===== src/rtl/brew_sequencer.sv =====
// Recipe-code driven brew sequencer: walks heater, water, coffee and milk phases
// with a start/busy/done/err handshake toward the panel logic.
module brew_sequencer #(
    parameter int T_HEAT   = 8,
    parameter int T_WATER  = 6,
    parameter int T_COFFEE = 4,
    parameter int T_MILK   = 3,
    parameter int CNT_W    = 8
) (
    input  logic       clk,
    input  logic       reset,
    input  logic       m1,
    input  logic       m0,
    input  logic       start,
    input  logic       cancel,
    output logic       heater,
    output logic       valve_agua,
    output logic       motor_cafe,
    output logic       valve_leche,
    output logic       busy,
    output logic       done,
    output logic       err,
    output logic [1:0] recipe
);

    typedef enum logic [2:0] {
        ST_IDLE   = 3'd0,
        ST_HEAT   = 3'd1,
        ST_WATER  = 3'd2,
        ST_COFFEE = 3'd3,
        ST_MILK   = 3'd4,
        ST_DONE   = 3'd5,
        ST_ERR    = 3'd6
    } state_t;

    localparam logic [CNT_W-1:0] HEAT_LAST   = CNT_W'(T_HEAT - 1);
    localparam logic [CNT_W-1:0] WATER_LAST  = CNT_W'(T_WATER - 1);
    localparam logic [CNT_W-1:0] COFFEE_LAST = CNT_W'(T_COFFEE - 1);
    localparam logic [CNT_W-1:0] MILK_LAST   = CNT_W'(T_MILK - 1);
    localparam logic [CNT_W-1:0] CNT_ZERO    = {CNT_W{1'b0}};
    localparam logic [CNT_W-1:0] CNT_ONE     = CNT_W'(1);

    state_t           state_r, state_s;
    logic [CNT_W-1:0] cnt_r, cnt_s, cnt_inc_s;
    logic [1:0]       recipe_r, recipe_s;

    // State, phase counter and recipe latch registers.
    always_ff @(posedge clk or posedge reset) begin
        if (reset) begin
            state_r  <= ST_IDLE;
            cnt_r    <= CNT_ZERO;
            recipe_r <= 2'b00;
        end else begin
            state_r  <= state_s;
            cnt_r    <= cnt_s;
            recipe_r <= recipe_s;
        end
    end

    // Next-state logic; cancel overrides every transition, recipe survives it.
    always_comb begin
        state_s   = state_r;
        cnt_s     = cnt_r;
        recipe_s  = recipe_r;
        cnt_inc_s = cnt_r + CNT_ONE;
        if (cancel) begin
            state_s = ST_IDLE;
            cnt_s   = CNT_ZERO;
        end else begin
            case (state_r)
                ST_IDLE: begin
                    if (start) begin
                        case ({m1, m0})
                            2'b01, 2'b11: begin
                                recipe_s = {m1, m0};
                                cnt_s    = CNT_ZERO;
                                state_s  = ST_HEAT;
                            end
                            2'b10:   state_s = ST_ERR;
                            default: state_s = ST_IDLE;
                        endcase
                    end else begin
                        state_s = ST_IDLE;
                    end
                end
                ST_HEAT: begin
                    if (cnt_r == HEAT_LAST) begin
                        state_s = ST_WATER;
                        cnt_s   = CNT_ZERO;
                    end else begin
                        cnt_s = cnt_inc_s;
                    end
                end
                ST_WATER: begin
                    if (cnt_r == WATER_LAST) begin
                        state_s = ST_COFFEE;
                        cnt_s   = CNT_ZERO;
                    end else begin
                        cnt_s = cnt_inc_s;
                    end
                end
                ST_COFFEE: begin
                    if (cnt_r == COFFEE_LAST) begin
                        state_s = (recipe_r == 2'b11) ? ST_MILK : ST_DONE;
                        cnt_s   = CNT_ZERO;
                    end else begin
                        cnt_s = cnt_inc_s;
                    end
                end
                ST_MILK: begin
                    if (cnt_r == MILK_LAST) begin
                        state_s = ST_DONE;
                        cnt_s   = CNT_ZERO;
                    end else begin
                        cnt_s = cnt_inc_s;
                    end
                end
                ST_DONE, ST_ERR: begin
                    state_s = ST_IDLE;
                    cnt_s   = CNT_ZERO;
                end
                default: begin
                    state_s = ST_IDLE;
                    cnt_s   = CNT_ZERO;
                end
            endcase
        end
    end

    // Moore decode straight off the state register keeps actuators one-hot.
    assign heater      = (state_r == ST_HEAT);
    assign valve_agua  = (state_r == ST_WATER);
    assign motor_cafe  = (state_r == ST_COFFEE);
    assign valve_leche = (state_r == ST_MILK);
    assign busy        = heater | valve_agua | motor_cafe | valve_leche;
    assign done        = (state_r == ST_DONE);
    assign err         = (state_r == ST_ERR);
    assign recipe      = recipe_r;

endmodule


===== config.mk =====
export PLATFORM = ihp-sg13g2
export DESIGN_NAME = brew_sequencer
export DESIGN_NICKNAME = d
export VERILOG_FILES = /design/src/rtl/brew_sequencer.sv
export SDC_FILE = /design/constraint.sdc
export NUM_CORES = 1
export LEC_CHECK = 0
export ABC_CLOCK_PERIOD_IN_PS = 1600
export BUFFER_PORTS_ARGS = -buffer_cell sg13g2_buf_2
export CAP_MARGIN = 0
export CORE_AREA = 24 24 87 90
export CTS_CLUSTER_DIAMETER = 100
export DETAILED_ROUTE_END_ITERATION = 8
export DIE_AREA = 0 0 111 114
export PLACE_DENSITY = 0.65
export SKIP_LAST_GASP = 1
export SYNTH_ARGS = -nofsm -noshare
export SYNTH_HDL_FRONTEND = slang
export SYNTH_SLANG_ARGS = --single-unit
export TNS_END_PERCENT = 10

===== constraint.sdc =====
create_clock -name clk -period 1.6 [get_ports clk]
set_clock_uncertainty 0.1 [all_clocks]
set_input_delay 0.32 -clock clk [delete_from_list [all_inputs] [get_ports clk]]
set_output_delay 0.32 -clock clk [all_outputs]
set_load 0.1 [all_outputs]

==> flow_summary_export.csv, run 1 <==
group,metric,value,unit
die,tap_cells,0,
clock_network,clock_latency,0.18,ns
job,cap_violations,0,
final_layout,fin_util,51.0,%
timing,drv_fanout,0,
synthesis,muxShareOfSynthArea,2.02,%
critical_path,cp_data_required_time,1.18,ns
synthesis,synth_common_cells,"24 x o21ai_1, 14 x nor2_1, 13 x dfrbpq_1",
die,core_area,3800,sq um
final_layout,nets,161,
pwr,p_clk_share,8.2,%
global_routing,gr-total-overflow,0,
detailed_routing,wirelength,3.47,mm
final_layout,fill_cells,238,
synthesis,synth_largest_area_cell,"dfrbpq_1",
synthesis,synth-seq-area-share,35.4,%
pwr,pwr-share-comb,50.7,%
final_layout,multi_input_area,1050,sq um
global_routing,grt_max_degree,9,
critical_path,cp-end-kind,"output pin",
pwr,power_density,688,nW/um^2
critical_path,worstPathArrival,1.06,ns
pwr,leakage,121,nW
timing,tightest_slew,0.233,ns
synthesis,post-synth-top-count-cell,"o21ai_1",
clock_network,htreeDepth,1,
critical_path,crit_type,"flip-flop to output pin",
die,die_w,111,um
detailed_routing,route.metal4.wl,23,um
clock_network,postCtsSetupRepairBufs,0,
detailed_routing,vias,946,
critical_path,critPathMaxFanout,8,
final_layout,area.sequential,637,sq um
pwr,seq_power_share,41.2,%
timing,rsz0062_at_grt,"false",
clock_network,path_clk_slew,0.08,ns
clock_network,cts-root-buf,"buf_2",
detailed_routing,wl_metal2,1.77,mm
clock_network,ctsHoldBuffers,0,
synthesis,synth_ff_type,"dfrbpq_1",
synthesis,synth.avg_cell_area,13.4,sq um
synthesis,ys_seq_elements,13,
global_routing,antenna_found_initial,0,
global_routing,grt_pass1_wl,5.72,mm
detailed_routing,wl_metal3,1.68,mm
synthesis,synth_area_leaders,"dfrbpq_1 35%, o21ai_1 12%, nor2_1 5.7%",
status,outcome,"finished, final reports clean",
synthesis,synthXorXnorAreaFrac,0.807,%
die,rows,16,
synthesis,synth.top_cell.area_share,35.4,%
timing,max_freq,675,MHz
detailed_routing,drtAntennaViolNets,0,
pwr,switching_power,592,uW
detailed_routing,drtPass1Iterations,4,
final_layout,insertedDiodeCount,0,
clock_network,cts_tree,"built",
die,start_util,47.3,%
timing,maxSlewViolCount,0,
detailed_routing,topRoutingLayerUsed,"Metal4",
timing,min_period_over_period,92.6,%
synthesis,ys_warn_count,1,
timing,finalCriticalPeriod,1.48,ns
detailed_routing,drc_errors,0,
timing,finalSetupViolations,0,
synthesis,synth_cells,134,
place,hpwl,2.84,mm
die,die_area,12700,sq um
clock_network,cts_sinks,13,
critical_path,startpoint_type,"flip-flop",
die,ioPinCount,15,
place,gp_congestion,0.486,
detailed_routing,drtIter0Drc,47,
place,portBuffers,14,
final_layout,drive_gt1_share,16.2,%
pwr,p_sw_share,44.3,%
global_routing,globalRouteTotalUtil,3.98,%
die,die_h,114,um
synthesis,ys_types,29,
synthesis,synth_simple_gate_area_share,36.4,%
clock_network,numCtsBuffers,3,
synthesis,synth_compound_area_share,19.4,%
global_routing,grt_pass1_vias,955,
final_layout,syn_to_final_growth,7.97,%
timing,hold_ws,0.214,ns
detailed_routing,via_per_inst,6.14,
pwr,intPower,743,uW
timing,relSlewSlack,90.7,%
synthesis,syn-cell-area,1800,sq um
synthesis,synth_comb_area_leader,"simple AND/OR/NAND/NOR gates",
pwr,irDropWorstVdd,5.48,mV
min_path,hp-class,"flip-flop to flip-flop",
clock_network,clock_path_buffers,2,
detailed_routing,wl_per_cell,22.6,um
timing,hold_viol_final,0,
synthesis,syn-num-nets,140,
-- logic make-up after synthesis --
kind of cell,count (synthesis)
simple gates,70
compound gates,37
flops,13
buf+inv,11
mux,2
xor+xnor,1
-- cells in the final DEF, fill, tap and decap left out, drive strengths merged --
| master | instances |
|---|---|
| nand2b | 7 |
| xnor2 | 1 |
| nand3 | 4 |
| and4 | 1 |
| inv | 6 |
| o21ai | 24 |
| a22oi | 4 |
| nand2 | 11 |
| buf | 25 |
| nand4 | 2 |
| and2 | 6 |
| nor2b | 6 |
| or4 | 1 |
| or2 | 3 |
| dfrbpq | 13 |
| mux2 | 2 |
| nor3 | 8 |
| and3 | 1 |
| nor4 | 1 |
| a21oi | 9 |
| nor2 | 15 |
| nand3b | 4 |
-- state kept, by name (all words and copies together), names as in the netlist --
register and count:
cnt_r 8, recipe 2, state_r 3
-- per-stage QoR --
| step | cells | setup WS, ns | TNS (ns) | area, sq um | total power, mW |
|---|---|---|---|---|---|
| floorplan | 134 | -0.213 | -1.08 | 1800 | 1.11 |
| global placement | 150 | 0.244 | 0 | 1900 | 1.22 |
| detailed placement | 150 | 0.244 | 0 | 1900 | 1.23 |
| CTS | 154 | 0.0933 | 0 | 1940 | 1.33 |
| global route | 154 | 0.00457 | 0 | 1940 | 1.42 |
| finish | 154 | 0.118 | 0 | 1940 | 1.34 |
-- layout make-up --
cell class              instances  share of cell area (%)
repair buffers                 22                    9.81
flip-flops and latches         13                    32.8
clock inverters                 1                   0.280
inverters                       5                    1.40
multi-input cells             110                    54.3
clock buffers                   3                    1.40
-- final timing paths --
kind	start	to	slack (ns)	cells past startpoint
max reg2reg	cnt_r[3]	cnt_r[1]	0.18	6
min reg2reg	recipe[0]	recipe[0]	0.21	1
min	recipe[0]	recipe[0]	0.21	1
max in group asynchronous	reset	cnt_r[2]	0.73	3
min in group asynchronous	reset	recipe[0]	0.36	2
max	state_r[2]	busy	0.12	3
-- critical path, cell delays in order (launching register included) --
cell,delay (ns)
dfrbpq_1,0.26
buf_1,0.21
xnor2_1,0.19
buf_4,0.22
-- power groups by stage --
stage / sequential (mW) / combinational, mW / clock (mW)
floorplan: 0.585 / 0.520 / 0
global placement: 0.560 / 0.661 / 0
detailed placement: 0.559 / 0.668 / 0
CTS: 0.548 / 0.668 / 0.111
global route: 0.556 / 0.737 / 0.126
finish: 0.550 / 0.677 / 0.109
-- timing repair --
action | in CTS | in global routing
setup endpoints to repair | 0 | 1
hold endpoints to repair | 0 | 0
gates resized for setup | 0 | 1
-- routing by layer --
| metal | track usage, % | vias up |
|---|---|---|
| Metal5 | 0 | - |
| Metal4 | 0 | 0 |
| Metal3 | 6.91 | 9 |
| Metal2 | 9.29 | 423 |
| Metal1 | - | 514 |
Note: power is estimated with default switching activity, not from simulation.
==> run 2, diff against run 1 <==
==> constraint.sdc (replaced) <==
create_clock -name clk -period 1.6 [get_ports clk]
set_clock_uncertainty 0.1 [all_clocks]
set_input_delay 0.48 -clock clk [delete_from_list [all_inputs] [get_ports clk]]
set_output_delay 0.48 -clock clk [all_outputs]
set_load 0.1 [all_outputs]
==> run 2 against run 1 <==
  * Critical path depth unchanged
  * Via count rose by 5.5%
  * Sequential share of layout area fell by 2.0 points
  * Critical path type unchanged
==> flow_summary_export.csv, run 2 (synthesis results as in run 1) <==
group,metric,value,unit
timing,hold_viol_final,0,
critical_path,startpoint_type,"flip-flop",
pwr,seq_power_share,40.1,%
min_path,min_path_cells,1,
place,hpwl,2.89,mm
critical_path,cp_data_required_time,1.02,ns
pwr,p_clk_share,8.0,%
timing,max_freq,655,MHz
die,core_area,3800,sq um
critical_path,cp-startpoint,"state_r[0]",
global_routing,globalRouteTotalUtil,4.24,%
global_routing,grt_pass1_wl,6.07,mm
detailed_routing,route.metal4.wl,70,um
final_layout,layout.cells.non_filler,159,
detailed_routing,wl_metal2,1.77,mm
final_layout,final_cell_mix,"24 x o21ai_1, 16 x buf_2, 13 x nor2_1",
die,ioPinCount,15,
status,outcome,"finished, final reports clean",
clock_network,cts-root-buf,"buf_2",
die,tap_cells,0,
clock_network,cts_tree,"built",
timing,finalSetupViolations,0,
place,post-place-ws,0.198,ns
timing,tns,0,ns
final_layout,fill_cells,234,
pwr,p_sw_share,43.9,%
critical_path,worstPathArrival,0.95,ns
detailed_routing,wirelength,3.58,mm
pwr,power_density,666,nW/um^2
global_routing,gr-total-overflow,0,
detailed_routing,drc_errors,0,
pwr,irDropWorstVdd,4.29,mV
pwr,leakage,116,nW
final_layout,fin_area,2070,sq um
critical_path,critPathMaxFanout,8,
critical_path,worstReg2RegEnd,"cnt_r[1]",
clock_network,postCtsSetupRepairBufs,0,
timing,rsz0062_at_grt,"true",
place,gp_congestion,0.488,
die,die_area,12700,sq um
critical_path,regToRegStartpoint,"cnt_r[4]",
job,cap_violations,0,
detailed_routing,topRoutingLayerUsed,"Metal4",
critical_path,reg2regPathDepth,6,
clock_network,htreeDepth,1,
global_routing,grt_max_degree,9,
pwr,intPower,774,uW
detailed_routing,drtAntennaViolNets,0,
die,start_util,47.3,%
timing,worst_slack,0.0742,ns
die,die_w,111,um
place,portBuffers,14,
detailed_routing,vias,998,
pwr,p_total,1.38,mW
timing,finalCriticalPeriod,1.53,ns
clock_network,path_clk_slew,0.08,ns
final_layout,largest_reg_flops,8,
timing,relSlewSlack,91.1,%
detailed_routing,wl_per_cell,22.5,um
detailed_routing,drtIter0Drc,96,
clock_network,clock_latency,0.18,ns
critical_path,cp-end-kind,"output pin",
timing,drv_fanout,0,
clock_network,cts_sinks,13,
final_layout,top_register,"cnt_r",
die,rows,16,
critical_path,r2r_slack,0.25,ns
clock_network,numCtsBuffers,3,
clock_network,ctsHoldBuffers,0,
pwr,pwr-share-comb,51.9,%
global_routing,grt_pass1_vias,1013,
place,placed_area,2020,sq um
timing,min_period_over_period,95.4,%
place,post-place-cells,155,
min_path,hp-class,"flip-flop to flip-flop",
clock_network,clock_path_buffers,2,
final_layout,fin_util,54.5,%
global_routing,antenna_found_initial,0,
timing,maxSlewViolCount,0,
final_layout,nets,166,
pwr,switching_power,605,uW
detailed_routing,wl_metal3,1.74,mm
die,die_h,114,um
critical_path,crit_type,"flip-flop to output pin",
detailed_routing,drtPass1Iterations,6,
min_path,hold_path_startpoint,"recipe[0]",
final_layout,syn_to_final_growth,15.2,%
timing,hold_ws,0.221,ns
final_layout,insertedDiodeCount,0,
timing,tightest_slew,0.224,ns
detailed_routing,via_per_inst,6.28,
final_layout,final_common_cell,"o21ai_1",
min_path,hold_path_end,"recipe[0]",
final_layout,drive_gt1_share,19.5,%
==> run 2: cell types whose count changed in the layout (fill, tap and decap cells not counted), sizes merged <==
cell	before	now
buf	25	30
==> run 2: layout make-up <==
| type | count | area (sq um) | share of cell area (%) |
|---|---|---|---|
| inverter | 5 | 27.2 | 1.31 |
| multi-input combinational | 110 | 1070 | 51.7 |
| clock buffer | 3 | 27.2 | 1.31 |
| timing repair buffer | 27 | 303 | 14.6 |
| sequential | 13 | 639 | 30.8 |
| clock inverter | 1 | 5.44 | 0.263 |
==> run 2: per-layer routing <==
metal,track usage (%),vias to the layer above
Metal4,0,0
Metal5,0,-
Metal1,-,526
Metal2,10.2,453
Metal3,7.13,19
==> run 2: worst max-delay path, stage by stage, from the launching register on <==
cell,delay [ns]
dfrbpq_2,0.26
nor2_2,0.12
xnor2_1,0.14
buf_2,0.25
==> run 2: repair_timing <==
item / in CTS / in global routing
pin swaps: 0 / 0
setup endpoints to repair: 3 / 6
resized for setup: 1 / 3
==> run 2: power groups by stage <==
stage	clock, mW	sequential [mW]	combinational [mW]
floorplan	0	0.585	0.524
global placement	0	0.560	0.705
detailed placement	0	0.562	0.709
CTS	0.111	0.552	0.713
global route	0.124	0.560	0.783
finish	0.110	0.553	0.716
==> run 2: how the worst max path moves through the flow <==
stage                  endpoint  slack [ns]  depth (start not counted)
CTS                        done      -0.003                          3
global route               done       -0.01                          4
floorplan              cnt_r[7]       -0.21                          7
global placement    valve_leche        0.20                          3
finish                     busy        0.07                          3
detailed placement  valve_leche        0.20                          3
==> run 3, diff against run 2 <==
--- a/config.mk
+++ b/config.mk
@@ -8,11 +8,11 @@
 export ABC_CLOCK_PERIOD_IN_PS = 1600
 export BUFFER_PORTS_ARGS = -buffer_cell sg13g2_buf_2
 export CAP_MARGIN = 0
-export CORE_AREA = 24 24 87 90
+export CORE_AREA = 18 18 81 84
 export CTS_CLUSTER_DIAMETER = 100
 export DETAILED_ROUTE_END_ITERATION = 8
-export DIE_AREA = 0 0 111 114
-export PLACE_DENSITY = 0.65
+export DIE_AREA = 0 0 99 102
+export PLACE_DENSITY = 0.67
 export SKIP_LAST_GASP = 1
 export SYNTH_ARGS = -nofsm -noshare
 export SYNTH_HDL_FRONTEND = slang
==> run 3 against run 2 <==
  * Cell count down 1.3%
  * Register-to-register slack worse by 0.04 ns
  * Worst hold slack got worse by 0.0050 ns
  * Sequential share of layout area about the same
  * Critical path depth grew 1
  * Power grew 1.4%
  * Count of clock-buffer cells in the layout stayed put
  * Wire length increased by 1.6%
  * Highest routed layer unchanged
  * Via count grew 2.3%
  * Cell area decreased by 0.44%
  * Die area is 20% lower
==> flow_summary_export.csv, run 3 (synthesis results as in run 1) <==
group,metric,value,unit
status,outcome,"finished, final reports clean",
timing,relSlewSlack,91.3,%
pwr,p_sw_share,43.5,%
clock_network,path_clk_slew,0.08,ns
place,post-place-ws,0.180,ns
final_layout,largest_reg_flops,8,
global_routing,grt_pass1_vias,1020,
final_layout,insertedDiodeCount,0,
clock_network,cts_tree,"built",
clock_network,postCtsSetupRepairBufs,0,
clock_network,cts-root-buf,"buf_2",
die,rows,17,
critical_path,reg2regPathDepth,6,
final_layout,nets,164,
clock_network,htreeDepth,1,
critical_path,worstPathArrival,1.00,ns
timing,hold_ws,0.216,ns
timing,drv_fanout,0,
place,gp_congestion,0.492,
detailed_routing,drtPass1Iterations,4,
timing,max_freq,632,MHz
min_path,hold_path_startpoint,"recipe[0]",
final_layout,top_register,"cnt_r",
global_routing,globalRouteTotalUtil,5.33,%
min_path,min_path_cells,1,
critical_path,crit_type,"flip-flop to output pin",
timing,maxSlewViolCount,0,
timing,min_period_over_period,98.9,%
global_routing,grt_max_degree,9,
clock_network,ctsHoldBuffers,0,
critical_path,critPathMaxFanout,6,
critical_path,startpoint_type,"flip-flop",
die,die_area,10100,sq um
timing,hold_viol_final,0,
pwr,intPower,791,uW
die,start_util,44.8,%
global_routing,grt_pass1_wl,6.06,mm
die,core_area,4010,sq um
place,hpwl,2.87,mm
detailed_routing,via_per_inst,6.50,
pwr,pwr-share-comb,52.8,%
final_layout,multi_input_area,1070,sq um
min_path,hold_path_end,"recipe[0]",
final_layout,drive_gt1_share,17.8,%
detailed_routing,drtAntennaViolNets,0,
clock_network,clock_latency,0.17,ns
global_routing,antenna_found_initial,0,
detailed_routing,drtIter0Drc,76,
timing,tightest_slew,0.218,ns
detailed_routing,wirelength,3.63,mm
critical_path,cp-end-kind,"output pin",
die,die_w,99,um
timing,worst_slack,0.0184,ns
pwr,switching_power,608,uW
min_path,hp-class,"flip-flop to flip-flop",
pwr,irDropWorstVdd,3.48,mV
critical_path,r2r_slack,0.21,ns
global_routing,gr-total-overflow,0,
critical_path,cp_data_required_time,1.02,ns
die,die_h,102,um
clock_network,cts_sinks,13,
detailed_routing,vias,1021,
final_layout,syn_to_final_growth,14.7,%
clock_network,numCtsBuffers,3,
pwr,leakage,133,nW
timing,finalCriticalPeriod,1.58,ns
job,cap_violations,0,
critical_path,regToRegStartpoint,"cnt_r[3]",
die,tap_cells,0,
critical_path,worstReg2RegEnd,"cnt_r[1]",
detailed_routing,drc_errors,0,
place,portBuffers,14,
pwr,seq_power_share,39.6,%
pwr,power_density,678,nW/um^2
final_layout,area.sequential,637,sq um
final_layout,final_cell_mix,"24 x o21ai_1, 14 x buf_2, 13 x nor2_1, 13 x dfrbpq_1, 11 x nand2_1",
final_layout,final_common_cell,"o21ai_1",
timing,finalSetupViolations,0,
final_layout,fill_cells,233,
pwr,p_clk_share,7.7,%
timing,rsz0062_at_grt,"true",
die,ioPinCount,15,
final_layout,fin_util,51.4,%
clock_network,clock_path_buffers,2,
detailed_routing,wl_per_cell,23.1,um
==> run 3: worst max-delay path by stage <==
stage                     startpoint          end  depth (start not counted)
final                     state_r[1]         done                          4
after global routing      state_r[1]         done                          4
after CTS                 state_r[0]  valve_leche                          3
after detailed placement  state_r[0]         done                          4
after global placement         start     cnt_r[2]                          7
after floorplan           state_r[1]     cnt_r[7]                          7
==> run 3: power groups by stage <==
stage | Combinational [mW] | Clock, mW | Sequential [mW]
after CTS | 0.732 | 0.112 | 0.552
after global placement | 0.722 | 0 | 0.560
after detailed placement | 0.730 | 0 | 0.563
final | 0.738 | 0.107 | 0.553
after global routing | 0.794 | 0.123 | 0.558
after floorplan | 0.524 | 0 | 0.585
==> run 3: layout make-up <==
cell class	count	share of cell area, %
clock buffer	3	1.32
clock inverter	1	0.264
inverter	5	1.32
multi-input combinational	110	51.6
sequential	13	30.9
timing repair buffer	25	14.6
==> run 3: metal layers <==
metal	GRT usage (%)	up-vias	routed length (um)
Metal1	-	522	-
Metal2	13.9	457	1990
Metal5	0	-	0
Metal3	7.99	42	1470
Metal4	0	0	173
==> run 3: through the flow <==
stage          power [mW]  TNS [ns]  instance area, sq um  cells
3_5_place_dp         1.29         0                  2020    153
5_1_grt              1.48    -0.143                  2060    157
2_1_floorplan        1.11     -1.14                  1810    134
6_report             1.40         0                  2060    157
4_1_cts              1.40  -0.00876                  2060    157
3_3_place_gp         1.28         0                  2020    153
==> run 3: repair_timing <==
| item | 4_1_cts | 5_1_grt |
|---|---|---|
| resized for setup | 1 | 1 |
| setup endpoints to repair | 2 | 4 |
| pin swaps | 0 | 0 |
==> run 3: critical path, cell delays in order (launching register included) <==
cell,delay (ns)
dfrbpq_1,0.24
inv_1,0.14
nand2_1,0.16
nor2_1,0.10
buf_4,0.19
